$ cat src/rtl/logic_issue.sv
// Issue buffer in front of the 32-bit logic unit: decodes MIPS32 logical ops into
// data_a/data_b/one-hot c/rd and holds them in a 2-entry skid buffer (main + skid).
module logic_issue (
  input  logic        clk,
  input  logic        rst_n,
  input  logic        flush,
  input  logic        in_valid,
  output logic        in_ready,
  input  logic [31:0] in_instr,
  input  logic [31:0] in_rs_val,
  input  logic [31:0] in_rt_val,
  output logic        out_valid,
  input  logic        out_ready,
  output logic [31:0] out_data_a,
  output logic [31:0] out_data_b,
  output logic [3:0]  out_c,
  output logic [4:0]  out_rd,
  output logic        out_wen,
  output logic        out_unsup
);

  localparam logic [5:0] OP_SPECIAL = 6'h00;
  localparam logic [5:0] OP_ANDI    = 6'h0C;
  localparam logic [5:0] OP_ORI     = 6'h0D;
  localparam logic [5:0] OP_XORI    = 6'h0E;
  localparam logic [5:0] OP_LUI     = 6'h0F;
  localparam logic [5:0] FN_AND     = 6'h24;
  localparam logic [5:0] FN_OR      = 6'h25;
  localparam logic [5:0] FN_XOR     = 6'h26;

  localparam logic [3:0] C_OR  = 4'b0001;
  localparam logic [3:0] C_AND = 4'b0010;
  localparam logic [3:0] C_XOR = 4'b1000;

  typedef struct packed {
    logic [31:0] a;
    logic [31:0] b;
    logic [3:0]  c;
    logic [4:0]  rd;
    logic        wen;
    logic        unsup;
  } entry_t;

  typedef enum logic [1:0] {
    S_EMPTY = 2'd0,
    S_ONE   = 2'd1,
    S_TWO   = 2'd2
  } state_t;

  state_t r_state;
  entry_t r_main;
  entry_t r_skid;
  entry_t w_dec;

  logic [5:0]  w_op;
  logic [5:0]  w_funct;
  logic [15:0] w_imm;
  logic        w_accept;
  logic        w_pop;
  logic        w_unused_rs_field;

  assign w_op    = in_instr[31:26];
  assign w_funct = in_instr[5:0];
  assign w_imm   = in_instr[15:0];
  // Register numbers for rs arrive already resolved in in_rs_val.
  assign w_unused_rs_field = ^in_instr[25:21];

  // NOTE: every field gets a default before the case so no latch is inferred.
  always_comb begin
    w_dec       = '0;
    w_dec.unsup = 1'b1;
    case (w_op)
      OP_SPECIAL: begin
        if (w_funct == FN_AND || w_funct == FN_OR || w_funct == FN_XOR) begin
          w_dec.a     = in_rs_val;
          w_dec.b     = in_rt_val;
          w_dec.rd    = in_instr[15:11];
          w_dec.unsup = 1'b0;
          w_dec.c     = (w_funct == FN_AND) ? C_AND :
                        (w_funct == FN_OR)  ? C_OR  : C_XOR;
        end
      end
      OP_ANDI, OP_ORI, OP_XORI: begin
        w_dec.a     = in_rs_val;
        w_dec.b     = {16'h0000, w_imm};
        w_dec.rd    = in_instr[20:16];
        w_dec.unsup = 1'b0;
        w_dec.c     = (w_op == OP_ANDI) ? C_AND :
                      (w_op == OP_ORI)  ? C_OR  : C_XOR;
      end
      OP_LUI: begin
        // LUI runs through the unit as (imm << 16) | 0.
        w_dec.a     = {w_imm, 16'h0000};
        w_dec.b     = '0;
        w_dec.c     = C_OR;
        w_dec.rd    = in_instr[20:16];
        w_dec.unsup = 1'b0;
      end
      default: ;
    endcase
    w_dec.wen = !w_dec.unsup && (w_dec.rd != 5'd0);
  end

  assign in_ready  = (r_state != S_TWO);
  assign out_valid = (r_state != S_EMPTY);
  assign w_accept  = in_valid && in_ready;
  assign w_pop     = out_valid && out_ready;

  // NOTE: sequential state uses non-blocking assignments only.
  // NOTE: both data registers are reset because main drives the outputs, which must read zero.
  always_ff @(posedge clk or negedge rst_n) begin
    if (!rst_n) begin
      r_state <= S_EMPTY;
      r_main  <= '0;
      r_skid  <= '0;
    end else if (flush) begin
      r_state <= S_EMPTY;
    end else begin
      case (r_state)
        S_EMPTY: begin
          if (w_accept) begin
            r_main  <= w_dec;
            r_state <= S_ONE;
          end
        end
        S_ONE: begin
          if (w_accept && w_pop) begin
            r_main <= w_dec;
          end else if (w_accept) begin
            r_skid  <= w_dec;
            r_state <= S_TWO;
          end else if (w_pop) begin
            r_state <= S_EMPTY;
          end
        end
        S_TWO: begin
          if (w_pop) begin
            r_main  <= r_skid;
            r_state <= S_ONE;
          end
        end
        default: r_state <= S_EMPTY;
      endcase
    end
  end

  assign out_data_a = r_main.a;
  assign out_data_b = r_main.b;
  assign out_c      = r_main.c;
  assign out_rd     = r_main.rd;
  assign out_wen    = r_main.wen;
  assign out_unsup  = r_main.unsup;

endmodule
$ cat config.mk
export PLATFORM = ihp-sg13g2
export DESIGN_NAME = logic_issue
export DESIGN_NICKNAME = d
export VERILOG_FILES = /design/src/rtl/logic_issue.sv
export SDC_FILE = /design/constraint.sdc
export NUM_CORES = 1
export LEC_CHECK = 0
export ABC_AREA = 1
export BUFFER_PORTS_ARGS = -buffer_cell sg13g2_buf_2
export CAP_MARGIN = 20
export CORE_MARGIN = 24
export CORE_UTILIZATION = 35
export DETAILED_ROUTE_END_ITERATION = 8
export GPL_TIMING_DRIVEN = 0
export PLACE_DENSITY = 0.54
export SLEW_MARGIN = 25
export SYNTH_ARGS = -nofsm -noshare
export SYNTH_HDL_FRONTEND = slang
export SYNTH_SLANG_ARGS = --single-unit
$ cat constraint.sdc
create_clock -name clk -period 1.2 [get_ports clk]
set_input_delay 0.12 -clock clk [delete_from_list [all_inputs] [get_ports clk]]
set_output_delay 0.12 -clock clk [all_outputs]
set_load 0.05 [all_outputs]
==> results of run 1 <==
==> where the power goes <==
part / internal (mW) / total (mW) / switching (mW)
Clock: 3.98 / 5.80 / 1.82
Combinational: 1.50 / 3.88 / 2.38
Sequential: 8.23 / 8.57 / 0.339
==> timing repair <==
action                                 in CTS  in global routing
hold buffers                               33                  0
pin swaps                                  30                 39
setup buffers                              26                 29
endpoints found under the hold margin      63                  0
setup endpoints to repair                 156                143
resized for setup                         167                 94
==> state kept, by name, summed over array words and instances, names as in the netlist <==
name,cells
out_wen,1
r_skid,74
out_data_b,32
out_c,3
r_state,2
out_data_a,32
out_unsup,1
out_rd,5
==> critical path: stages <==
cell and delay [ns]:
buf_2 0.06, inv_2 0.04, nand2_1 0.06, nor2_1 0.06, nor2b_2 0.13, o21ai_1 0.07
buf_4 0.12, inv_4 0.04, buf_4 0.10, buf_2 0.17, buf_2 0.14, buf_1 0.19
nand3_1 0.16, o21ai_1 0.08
==> per-layer routing <==
| metal | up-vias | wire (um) | global-route usage (%) |
|---|---|---|---|
| Metal5 | - | 12 | 0 |
| Metal4 | 4 | 1060 | 0 |
| Metal3 | 130 | 17800 | 14.5 |
| Metal2 | 3372 | 20500 | 21.2 |
| Metal1 | 3590 | - | - |
==> synth_stat cells, types with 2 or more instances <==
| cell type | instances |
|---|---|
| o21ai_1 | 85 |
| nor2b_2 | 2 |
| inv_4 | 3 |
| mux2_1 | 37 |
| buf_8 | 4 |
| nand3_1 | 63 |
| inv_2 | 4 |
| nor2b_1 | 7 |
| dfrbpq_1 | 150 |
| nand2_1 | 86 |
| buf_4 | 6 |
| nor2_2 | 3 |
| nor2_1 | 18 |
| a21oi_1 | 77 |
| a22oi_1 | 68 |
| nand2_2 | 11 |
| buf_2 | 30 |
| buf_1 | 18 |
| inv_1 | 124 |
==> how the worst max path moves through the flow <==
stage,start,endpoint,slack (ns),depth (start not counted)
floorplan,r_state[1]$_DFFE_PN0P_,r_skid[71]$_DFFE_PN0P_,0.15,7
global placement,rst_n,out_data_b[25]$_DFFE_PN0P_,-1.14,1
detailed placement,in_instr[30],out_data_a[15]$_DFFE_PN0P_,-1.02,17
CTS,r_state[1]$_DFFE_PN0P_,out_data_a[22]$_DFFE_PN0P_,-0.08,12
global route,r_state[1]$_DFFE_PN0P_,r_skid[47]$_DFFE_PN0P_,-0.19,11
finish,in_instr[4],r_skid[39]$_DFFE_PN0P_,-0.1,14
==> per-stage QoR <==
step / hold WS (ns) / utilization [%] / TNS, ns / power, mW
global route: 0.0248 / 54.8 / -19.38 / 18.9
finish: 0.0281 / 54.8 / -4.63 / 18.3
global placement: 0.285 / 40.3 / -170.72 / 11.8
detailed placement: 0.287 / 42.0 / -92.68 / 11.9
CTS: 0.0166 / 51.5 / -2.57 / 18.0
floorplan: 0.217 / - / 0 / 10.6
==> final cells by class <==
class	count	area [um2]	area share (%)
clock buffers	49	1500	7.48
tie cells	1	7.26	0.0361
inverters	131	762	3.79
clock inverters	10	54.4	0.271
flip-flops and latches	150	7350	36.6
multi-input cells	462	4650	23.1
repair buffers	333	4520	22.5
plain buffers	58	1250	6.21
==> cell families after synthesis <==
group                  count (synthesis)
flip-flops                           150
buffers and inverters                190
AO/OA/AOI/OAI                        231
AND/OR/NAND/NOR                      194
other                                  1
multiplexers                          37
==> impl_metrics.tcl, run 1 <==
set metrics [dict create \
    netlist_area_um2 13200 \
    nWellTaps 0 \
    synthXorXnorAreaFrac_pct 0 \
    ant_nets 0 \
    hp-start "in_rs_val[18]" \
    mostFrequentLayoutCells "buf_2, dfrbpq_1, inv_1" \
    die_y_um 242 \
    grt_antenna_before_repair 0 \
    synth_top_area_share_pct 55.6 \
    cts_max_path_buffers 3 \
    layout.cells.most_common "buf_2" \
    clock_skew_ns 0.00512 \
    drc 0 \
    critPathArrivalTime_ns 1.53 \
    grt_max_degree 17 \
    die_area_um2 58700 \
    run_status "finished, violations left" \
    p_per_area_nw_per_um2 908 \
    synth_top_cell_by_area "dfrbpq_1" \
    violations "fanout limit, setup timing" \
    core-area_um2 36700 \
    synth_compound_area_share_pct 16.8 \
    fp-row-count 50 \
    grt_pass1_vias 7458 \
    drt-vias-per-instance 5.94 \
    finalInstanceArea_um2 20100 \
    synthMuxAreaShare_pct 5.08 \
    syn2layout_area_growth_pct 52.0 \
    gr-total-overflow 0 \
    hold_viol 0 \
    diodes 0 \
    synth_ff_type "dfrbpq_1" \
    reg2reg_slack_ns -0.09 \
    hold-path-cell-count 5 \
    portBuffers 171 \
    required_ns 1.44 \
    place_ws_ns -1.02 \
    clkSlewWorstSetupHoldPaths_ns 0.03 \
    hpwl_mm 29.9 \
    wl_per_cell_um 33.0 \
    slew_viol_final 0 \
    endpoint_kind "flop" \
    synth_comb_area_leader "compound AO/OA/AOI/OAI gates" \
    insertion_delay_ns 0.37 \
    relSlewSlack_pct 88.0 \
    numCtsBuffers 49 \
    yosysWarnings 1 \
    vias 7096 \
    htreeDepth 5 \
    synth.area.top_cells "dfrbpq_1, o21ai_1, a22oi_1" \
    dpl_cell_area_um2 15400 \
    synth-seq-cells 150 \
    hold_path.class "in -> reg" \
    synth-simple-area-share_pct 12.2 \
    gp_congestion 0.530 \
    totalWireLength_mm 39.4 \
    cp_max_fo 8 \
    holdPathEnd "out_data_a[18]$_DFFE_PN0P_" \
    pin_count 178 \
    n_fill_cell 1993 \
    design.final.nets 1287 \
    gr-usage-all-layers_pct 8.75 \
    setup_viol 130 \
    die_w_um 242 \
    drv_fanout 1 \
    synth_cell_types 26 \
    r2r-end "out_data_a[4]$_DFFE_PN0P_" \
    cts_tree "done" \
    ir_drop_v 0.0108 \
    cap_violations 0 \
    first_pass_iters 4 \
    rr_startpoint "r_state[1]$_DFFE_PN0P_" \
    post-route-min-period_ns 1.30 \
    worstMarginPinSlew_ns 0.300 \
    syn-num-nets 904 \
    rsz0062_at_grt "true" \
    cts_root_buffer "buf_8" \
    total_leakage_power_nw 1230 \
    grt_pass1_wl_mm 56.7 \
    cp-start-kind "input pin" \
    criticalPathCategory "in -> reg" \
    syn-mean-instance-area_um2 16.5 \
    fin_ws_ns -0.0966 \
    drt_iter0_drc 391 \
    synth_cells 803 \
    ys_seq_area_share_pct 55.6 \
    clock_sinks 150 \
    dp_cells 1057 \
    stdcell_count 1194 \
    worst_r2r_path_depth 12 \
    post-route-period-util_pct 108 \
    floorplan.initialDensity_pct 36.1 \
    drive_gt1_share_pct 33.2 \
    clock.fmax_mhz 771 \
]
Note: power is estimated with default switching activity, not from simulation.
==> run 2, diff against run 1 <==
--- a/config.mk
+++ b/config.mk
@@ -12,7 +12,8 @@
 export CORE_UTILIZATION = 35
 export DETAILED_ROUTE_END_ITERATION = 8
 export GPL_TIMING_DRIVEN = 0
-export PLACE_DENSITY = 0.54
+export PLACE_DENSITY = 0.53
+export REMOVE_ABC_BUFFERS = 1
 export SLEW_MARGIN = 25
 export SYNTH_ARGS = -nofsm -noshare
 export SYNTH_HDL_FRONTEND = slang
==> run 2 against run 1 <==
Net effect: the run still ends with fanout limit, setup timing unresolved; sequential share of layout area up 0.52 points; worst setup slack worse by 0.0081 ns; clock-buffer cell count is the same; power increased by 0.32%; largest power group unchanged; via count shrank 2.1%; non-clock buffer count fell by 21; final area shrank 1.4%.
==> impl_metrics.tcl, run 2 (same netlist as run 1, synthesis figures left out) <==
set metrics [dict create \
    run_status "finished, violations left" \
    violations "fanout limit, setup timing" \
    endpoint_kind "flop" \
    finalInstanceArea_um2 19800 \
    gp_congestion 0.550 \
    insertion_delay_ns 0.37 \
    ant_nets 0 \
    grt_antenna_before_repair 0 \
    drv_fanout 1 \
    slowest_stage "dfrbpq_2" \
    multi_input_area_um2 4810 \
    criticalPathCategory "reg -> reg" \
    cts_root_buffer "buf_8" \
    setup_viol 117 \
    crit_top_cell "buf_16" \
    power_mw 18.3 \
    p_per_area_nw_per_um2 924 \
    critPathArrivalTime_ns 1.55 \
    dpl_cell_area_um2 15000 \
    reg2reg_slack_ns -0.10 \
    grt_pass1_wl_mm 55.0 \
    cts_max_path_buffers 3 \
    die_w_um 242 \
    vias 6944 \
    nWellTaps 0 \
    portBuffers 171 \
    cp-start-kind "flop" \
    hold_path.class "in -> reg" \
    diodes 0 \
    clkSlewWorstSetupHoldPaths_ns 0.03 \
    mostFrequentLayoutCells "buf_2, dfrbpq_1, inv_1" \
    hp-start "in_rt_val[7]" \
    clock_skew_ns 0.00422 \
    rr_startpoint "r_state[1]$_DFFE_PN0P_" \
    largest_register_ffs 74 \
    worst_r2r_path_depth 14 \
    slew_viol_final 0 \
    hpwl_mm 27.5 \
    holdPathEnd "out_data_b[7]$_DFFE_PN0P_" \
    stdcell_count 1173 \
    drt_iter0_drc 366 \
    die_y_um 242 \
    fp-row-count 50 \
    hold_viol 0 \
    n_fill_cell 1973 \
    numCtsBuffers 49 \
    crit_family "buffers and inverters" \
    r2r-end "out_data_a[2]$_DFFE_PN0P_" \
    dp_cells 1035 \
    register_area_um2 7350 \
    critPathBufInv 8 \
    floorplan.initialDensity_pct 36.1 \
    syn2layout_area_growth_pct 49.9 \
    required_ns 1.44 \
    fin_ws_ns -0.105 \
    cp_max_fo 8 \
    drc 0 \
    grt_pass1_vias 7347 \
    first_pass_iters 4 \
    totalWireLength_mm 37.2 \
    relSlewSlack_pct 88.3 \
    rsz0062_at_grt "true" \
    post-route-period-util_pct 109 \
    layout.cells.most_common "buf_2" \
    cts_tree "done" \
    gr-usage-all-layers_pct 8.32 \
    hold-path-cell-count 5 \
    die_area_um2 58700 \
    cap_violations 0 \
    worstMarginPinSlew_ns 0.292 \
    core-area_um2 36700 \
    critical_path.cell_chain "inv_4, nor2_2, buf_8, buf_16, buf_16, a22oi_1, nand2_2, buf_8, buf_16, buf_16, buf_16, a21oi_2, o21ai_1, o21ai_1" \
    clock.fmax_mhz 767 \
    gr-total-overflow 0 \
    clock_sinks 150 \
    post-route-min-period_ns 1.30 \
    cpPeakStageDelay_ns 0.19 \
    grt_max_degree 17 \
    design.final.nets 1266 \
    total_leakage_power_nw 1240 \
    wl_per_cell_um 31.7 \
    ir_drop_v 0.0108 \
    drive_gt1_share_pct 34.3 \
    drt-vias-per-instance 5.92 \
    htreeDepth 5 \
    largest-register "r_skid" \
    pin_count 178 \
]
-- run 2: cell types whose count changed in the layout (fill, tap and decap cells not counted), sizes merged --
cell / change
dlygate4sd3: +2
buf: -23
-- run 2: what timing repair did --
item | 4_1_cts | 5_1_grt
gates resized for setup | 275 | 48
setup endpoints to repair | 151 | 148
hold endpoints to repair | 65 | 0
gates cloned | 0 | 0
hold buffers | 35 | 0
setup buffers | 42 | 18
pin swaps | 49 | 44
-- run 2: layout make-up --
cell class                 count  share of cell area, %
clock buffer                  49                   7.59
multi-input combinational    462                   24.3
clock inverter                10                  0.275
sequential                   150                   37.1
inverter                     131                   3.96
tie                            1                 0.0366
timing repair buffer         370                   26.8
-- run 2: power by group --
group / internal, mW / switching [mW]
clock network: 3.97 / 1.81
logic: 1.57 / 2.35
registers: 8.23 / 0.368
total: 13.8 / 4.53
-- run 2: metal layers --
layer | routed length (um) | vias to the layer above | track usage [%]
Metal1 | - | 3548 | -
Metal2 | 20000 | 3303 | 20.6
Metal3 | 16600 | 91 | 13.4
Metal4 | 716 | 2 | 0
Metal5 | 1 | - | 0
-- run 2: worst reg2reg max path, stage by stage, from the launching register on --
cell and delay [ns]:
dfrbpq_2 0.19, inv_4 0.03, nor2_2 0.04, buf_8 0.09, buf_16 0.08, buf_16 0.07
a22oi_1 0.09, nand2_2 0.11, buf_8 0.11, buf_16 0.08, buf_16 0.07, buf_16 0.07
a21oi_2 0.05, o21ai_1 0.06, o21ai_1 0.04
-- run 2: worst max-delay path by stage --
stage	from	endpoint	slack (ns)	cells past startpoint
after CTS	r_state[1]$_DFFE_PN0P_	out_data_a[2]$_DFFE_PN0P_	-0.13	14
after detailed placement	in_instr[30]	out_data_a[7]$_DFFE_PN0P_	-1.51	17
after global routing	r_state[1]$_DFFE_PN0P_	out_data_a[2]$_DFFE_PN0P_	-0.18	14
after global placement	r_state[1]$_DFFE_PN0P_	r_skid[7]$_DFFE_PN0P_	-6.15	4
final	r_state[1]$_DFFE_PN0P_	out_data_a[2]$_DFFE_PN0P_	-0.10	14
after floorplan	r_state[1]$_DFFE_PN0P_	r_skid[0]$_DFFE_PN0P_	-3.74	4
-- run 2: stage by stage --
| step | setup WS [ns] | setup TNS (ns) | utilization [%] | hold slack (ns) |
|---|---|---|---|---|
| floorplan | -3.74 | -476.34 | - | 0.217 |
| global route | -0.182 | -15.83 | 54.1 | 0.0136 |
| finish | -0.105 | -4.82 | 54.1 | 0.0338 |
| CTS | -0.129 | -6.41 | 53.0 | 0.00268 |
| global placement | -6.15 | -1045.63 | 38.6 | 0.278 |
| detailed placement | -1.51 | -135.41 | 41.0 | 0.282 |
==> run 3, diff against run 2 <==
--- a/config.mk
+++ b/config.mk
@@ -6,14 +6,14 @@
 export NUM_CORES = 1
 export LEC_CHECK = 0
 export ABC_AREA = 1
-export BUFFER_PORTS_ARGS = -buffer_cell sg13g2_buf_2
 export CAP_MARGIN = 20
 export CORE_MARGIN = 24
 export CORE_UTILIZATION = 35
 export DETAILED_ROUTE_END_ITERATION = 8
+export DONT_BUFFER_PORTS = 1
 export GPL_TIMING_DRIVEN = 0
-export PLACE_DENSITY = 0.53
-export REMOVE_ABC_BUFFERS = 1
+export PLACE_DENSITY = 0.48
+export RECOVER_POWER = 100
 export SLEW_MARGIN = 25
 export SYNTH_ARGS = -nofsm -noshare
 export SYNTH_HDL_FRONTEND = slang
==> run 3 against run 2 <==
Net effect: the run ends with hold timing, fanout limit, setup timing unresolved; global-route usage rose by 0.15 points; final area down 8.5%; largest power group unchanged; sequential share of layout area grew 3.4 points; non-clock buffer count down 154; clock skew decreased by 0.00094 ns; maximum frequency rose by 2.1%; power is 3.7% lower; clock-buffer cell count unchanged.
==> impl_metrics.tcl, run 3 (same netlist as run 1, synthesis figures left out) <==
set metrics [dict create \
    ir_drop_v 0.0139 \
    ant_nets 0 \
    cap_violations 0 \
    rsz0062_at_grt "true" \
    required_ns 1.45 \
    htreeDepth 5 \
    drv_fanout 2 \
    cp-start-kind "flop" \
    post-route-period-util_pct 107 \
    die_area_um2 58700 \
    grt_max_degree 151 \
    relSlewSlack_pct 73.0 \
    hold_viol 89 \
    p_int_mw 13.3 \
    fin_tns_setup_ns -3.67 \
    wl_per_cell_um 37.1 \
    clock.fmax_mhz 782 \
    largest_register_ffs 74 \
    cts_tree "done" \
    critPathArrivalTime_ns 1.53 \
    cts_root_buffer "buf_8" \
    run_status "finished, violations left" \
    mostFrequentLayoutCells "dfrbpq_1, inv_1, o21ai_1" \
    slew_viol_final 0 \
    setup_viol 110 \
    r2r-end "r_skid[12]$_DFFE_PN0P_" \
    grt_pass1_vias 6876 \
    fin_ws_ns -0.0780 \
    design.final.nets 1112 \
    insertion_delay_ns 0.37 \
    layout.cells.most_common "dfrbpq_1" \
    reg2reg_slack_ns -0.08 \
    slowest_stage "dfrbpq_2" \
    nWellTaps 0 \
    drc 0 \
    crit_end "r_skid[12]$_DFFE_PN0P_" \
    hold_path.class "in -> async" \
    grt_pass1_wl_mm 54.7 \
    power_mw 17.6 \
    floorplan.initialDensity_pct 36.1 \
    combPwrFrac_pct 11.1 \
    post-route-util_pct 49.5 \
    grt_antenna_before_repair 0 \
    die_w_um 242 \
    drt-vias-per-instance 6.31 \
    drive_gt1_share_pct 18.5 \
    clock_skew_ns 0.00327 \
    totalWireLength_mm 37.8 \
    vias 6425 \
    drt_iter0_drc 421 \
    endpoint_kind "flop" \
    criticalPathCategory "reg -> reg" \
    crit_top_cell "buf_1" \
    critical_path.cell_chain "inv_4, nand3b_1, buf_1, nor3_2, buf_2, buf_1, buf_1, buf_8, mux2_1" \
    pin_count 178 \
    post-route-min-period_ns 1.28 \
    gr-total-overflow 0 \
    cp_max_fo 8 \
    violations "hold timing, fanout limit, setup timing" \
    syn2layout_area_growth_pct 37.1 \
    p_sw_share_pct 24.7 \
    p_sw_mw 4.35 \
    clock_sinks 150 \
    portBuffers 0 \
    largest-register "r_skid" \
    total_leakage_power_nw 1330 \
    worst_r2r_path_depth 9 \
    die_y_um 242 \
    place_ws_ns -1.03 \
    gr-usage-all-layers_pct 8.47 \
    rr_startpoint "r_state[1]$_DFFE_PN0P_" \
    seq_power_share_pct 56.1 \
    clkSlewWorstSetupHoldPaths_ns 0.03 \
    holdWs_ns -0.102 \
    clockPowerShare_pct 32.8 \
    cts_max_path_buffers 3 \
    diodes 0 \
    p_per_area_nw_per_um2 973 \
    first_pass_iters 4 \
    hpwl_mm 28.1 \
    fp-row-count 50 \
    gp_congestion 0.587 \
    numCtsBuffers 49 \
    cpPeakStageDelay_ns 0.19 \
    core-area_um2 36700 \
    crit_start "r_state[1]$_DFFE_PN0P_" \
    worstMarginPinSlew_ns 0.678 \
]
[run 3: critical path, delay by kind of cell, from the launching register on]
family	cells	cell delay (ns)
buffers and inverters	6	0.60
DFF	1	0.19
muxes	1	0.17
and+or+nand+nor	2	0.19
[run 3: per-layer routing]
metal / GRT usage, % / routed length (um) / up-vias
Metal1: - / - / 3238
Metal2: 19.2 / 18400 / 3105
Metal3: 15.0 / 18700 / 82
Metal4: 0.0817 / 683 / 0
Metal5: 0 / 0 / -
[run 3: timing repair]
item	in CTS	in global routing
resized for setup	168	42
endpoints found under the setup margin	147	139
setup buffers	18	11
pin swaps	41	23
hold buffers	72	3
hold endpoints to repair	167	8
[run 3: power groups by stage]
stage               clock (mW)  sequential, mW  combinational [mW]
finish                    5.79            9.89                1.95
detailed placement           0            9.97                1.24
CTS                       5.83            9.93                1.80
global route              6.07            10.0                2.14
global placement             0            9.96                1.14
floorplan                    0            9.70               0.905
[run 3: worst min path at each step]
| stage | end | cells after the start | startpoint |
|---|---|---|---|
| 2_1_floorplan | out_c[0]$_DFFE_PN0P_ | 0 | rst_n |
| 3_3_place_gp | r_skid[57]$_DFFE_PN0P_ | 2 | in_rs_val[14] |
| 3_5_place_dp | r_skid[58]$_DFFE_PN0P_ | 2 | in_rs_val[15] |
| 4_1_cts | out_data_b[7]$_DFFE_PN0P_ | 0 | rst_n |
| 5_1_grt | r_skid[28]$_DFFE_PN0P_ | 0 | rst_n |
| 6_report | r_skid[28]$_DFFE_PN0P_ | 0 | rst_n |
[run 3: area by class of cell]
| cell class | instances | area (um2) |
|---|---|---|
| Fill cell | 2051 | 18500 |
| Sequential cell | 150 | 7350 |
| Multi-Input combinational cell | 462 | 4590 |
| Timing Repair Buffer | 161 | 2860 |
| Clock buffer | 49 | 1500 |
| Buffer | 55 | 996 |
| Inverter | 131 | 773 |
| Clock inverter | 10 | 54.4 |
| Tie cell | 1 | 7.26 |
[run 3: through the flow]
stage | area, um2 | cells
2_1_floorplan | 13200 | 803
3_3_place_gp | 13200 | 803
3_5_place_dp | 13600 | 860
4_1_cts | 17700 | 1006
5_1_grt | 18100 | 1019
6_report | 18100 | 1019
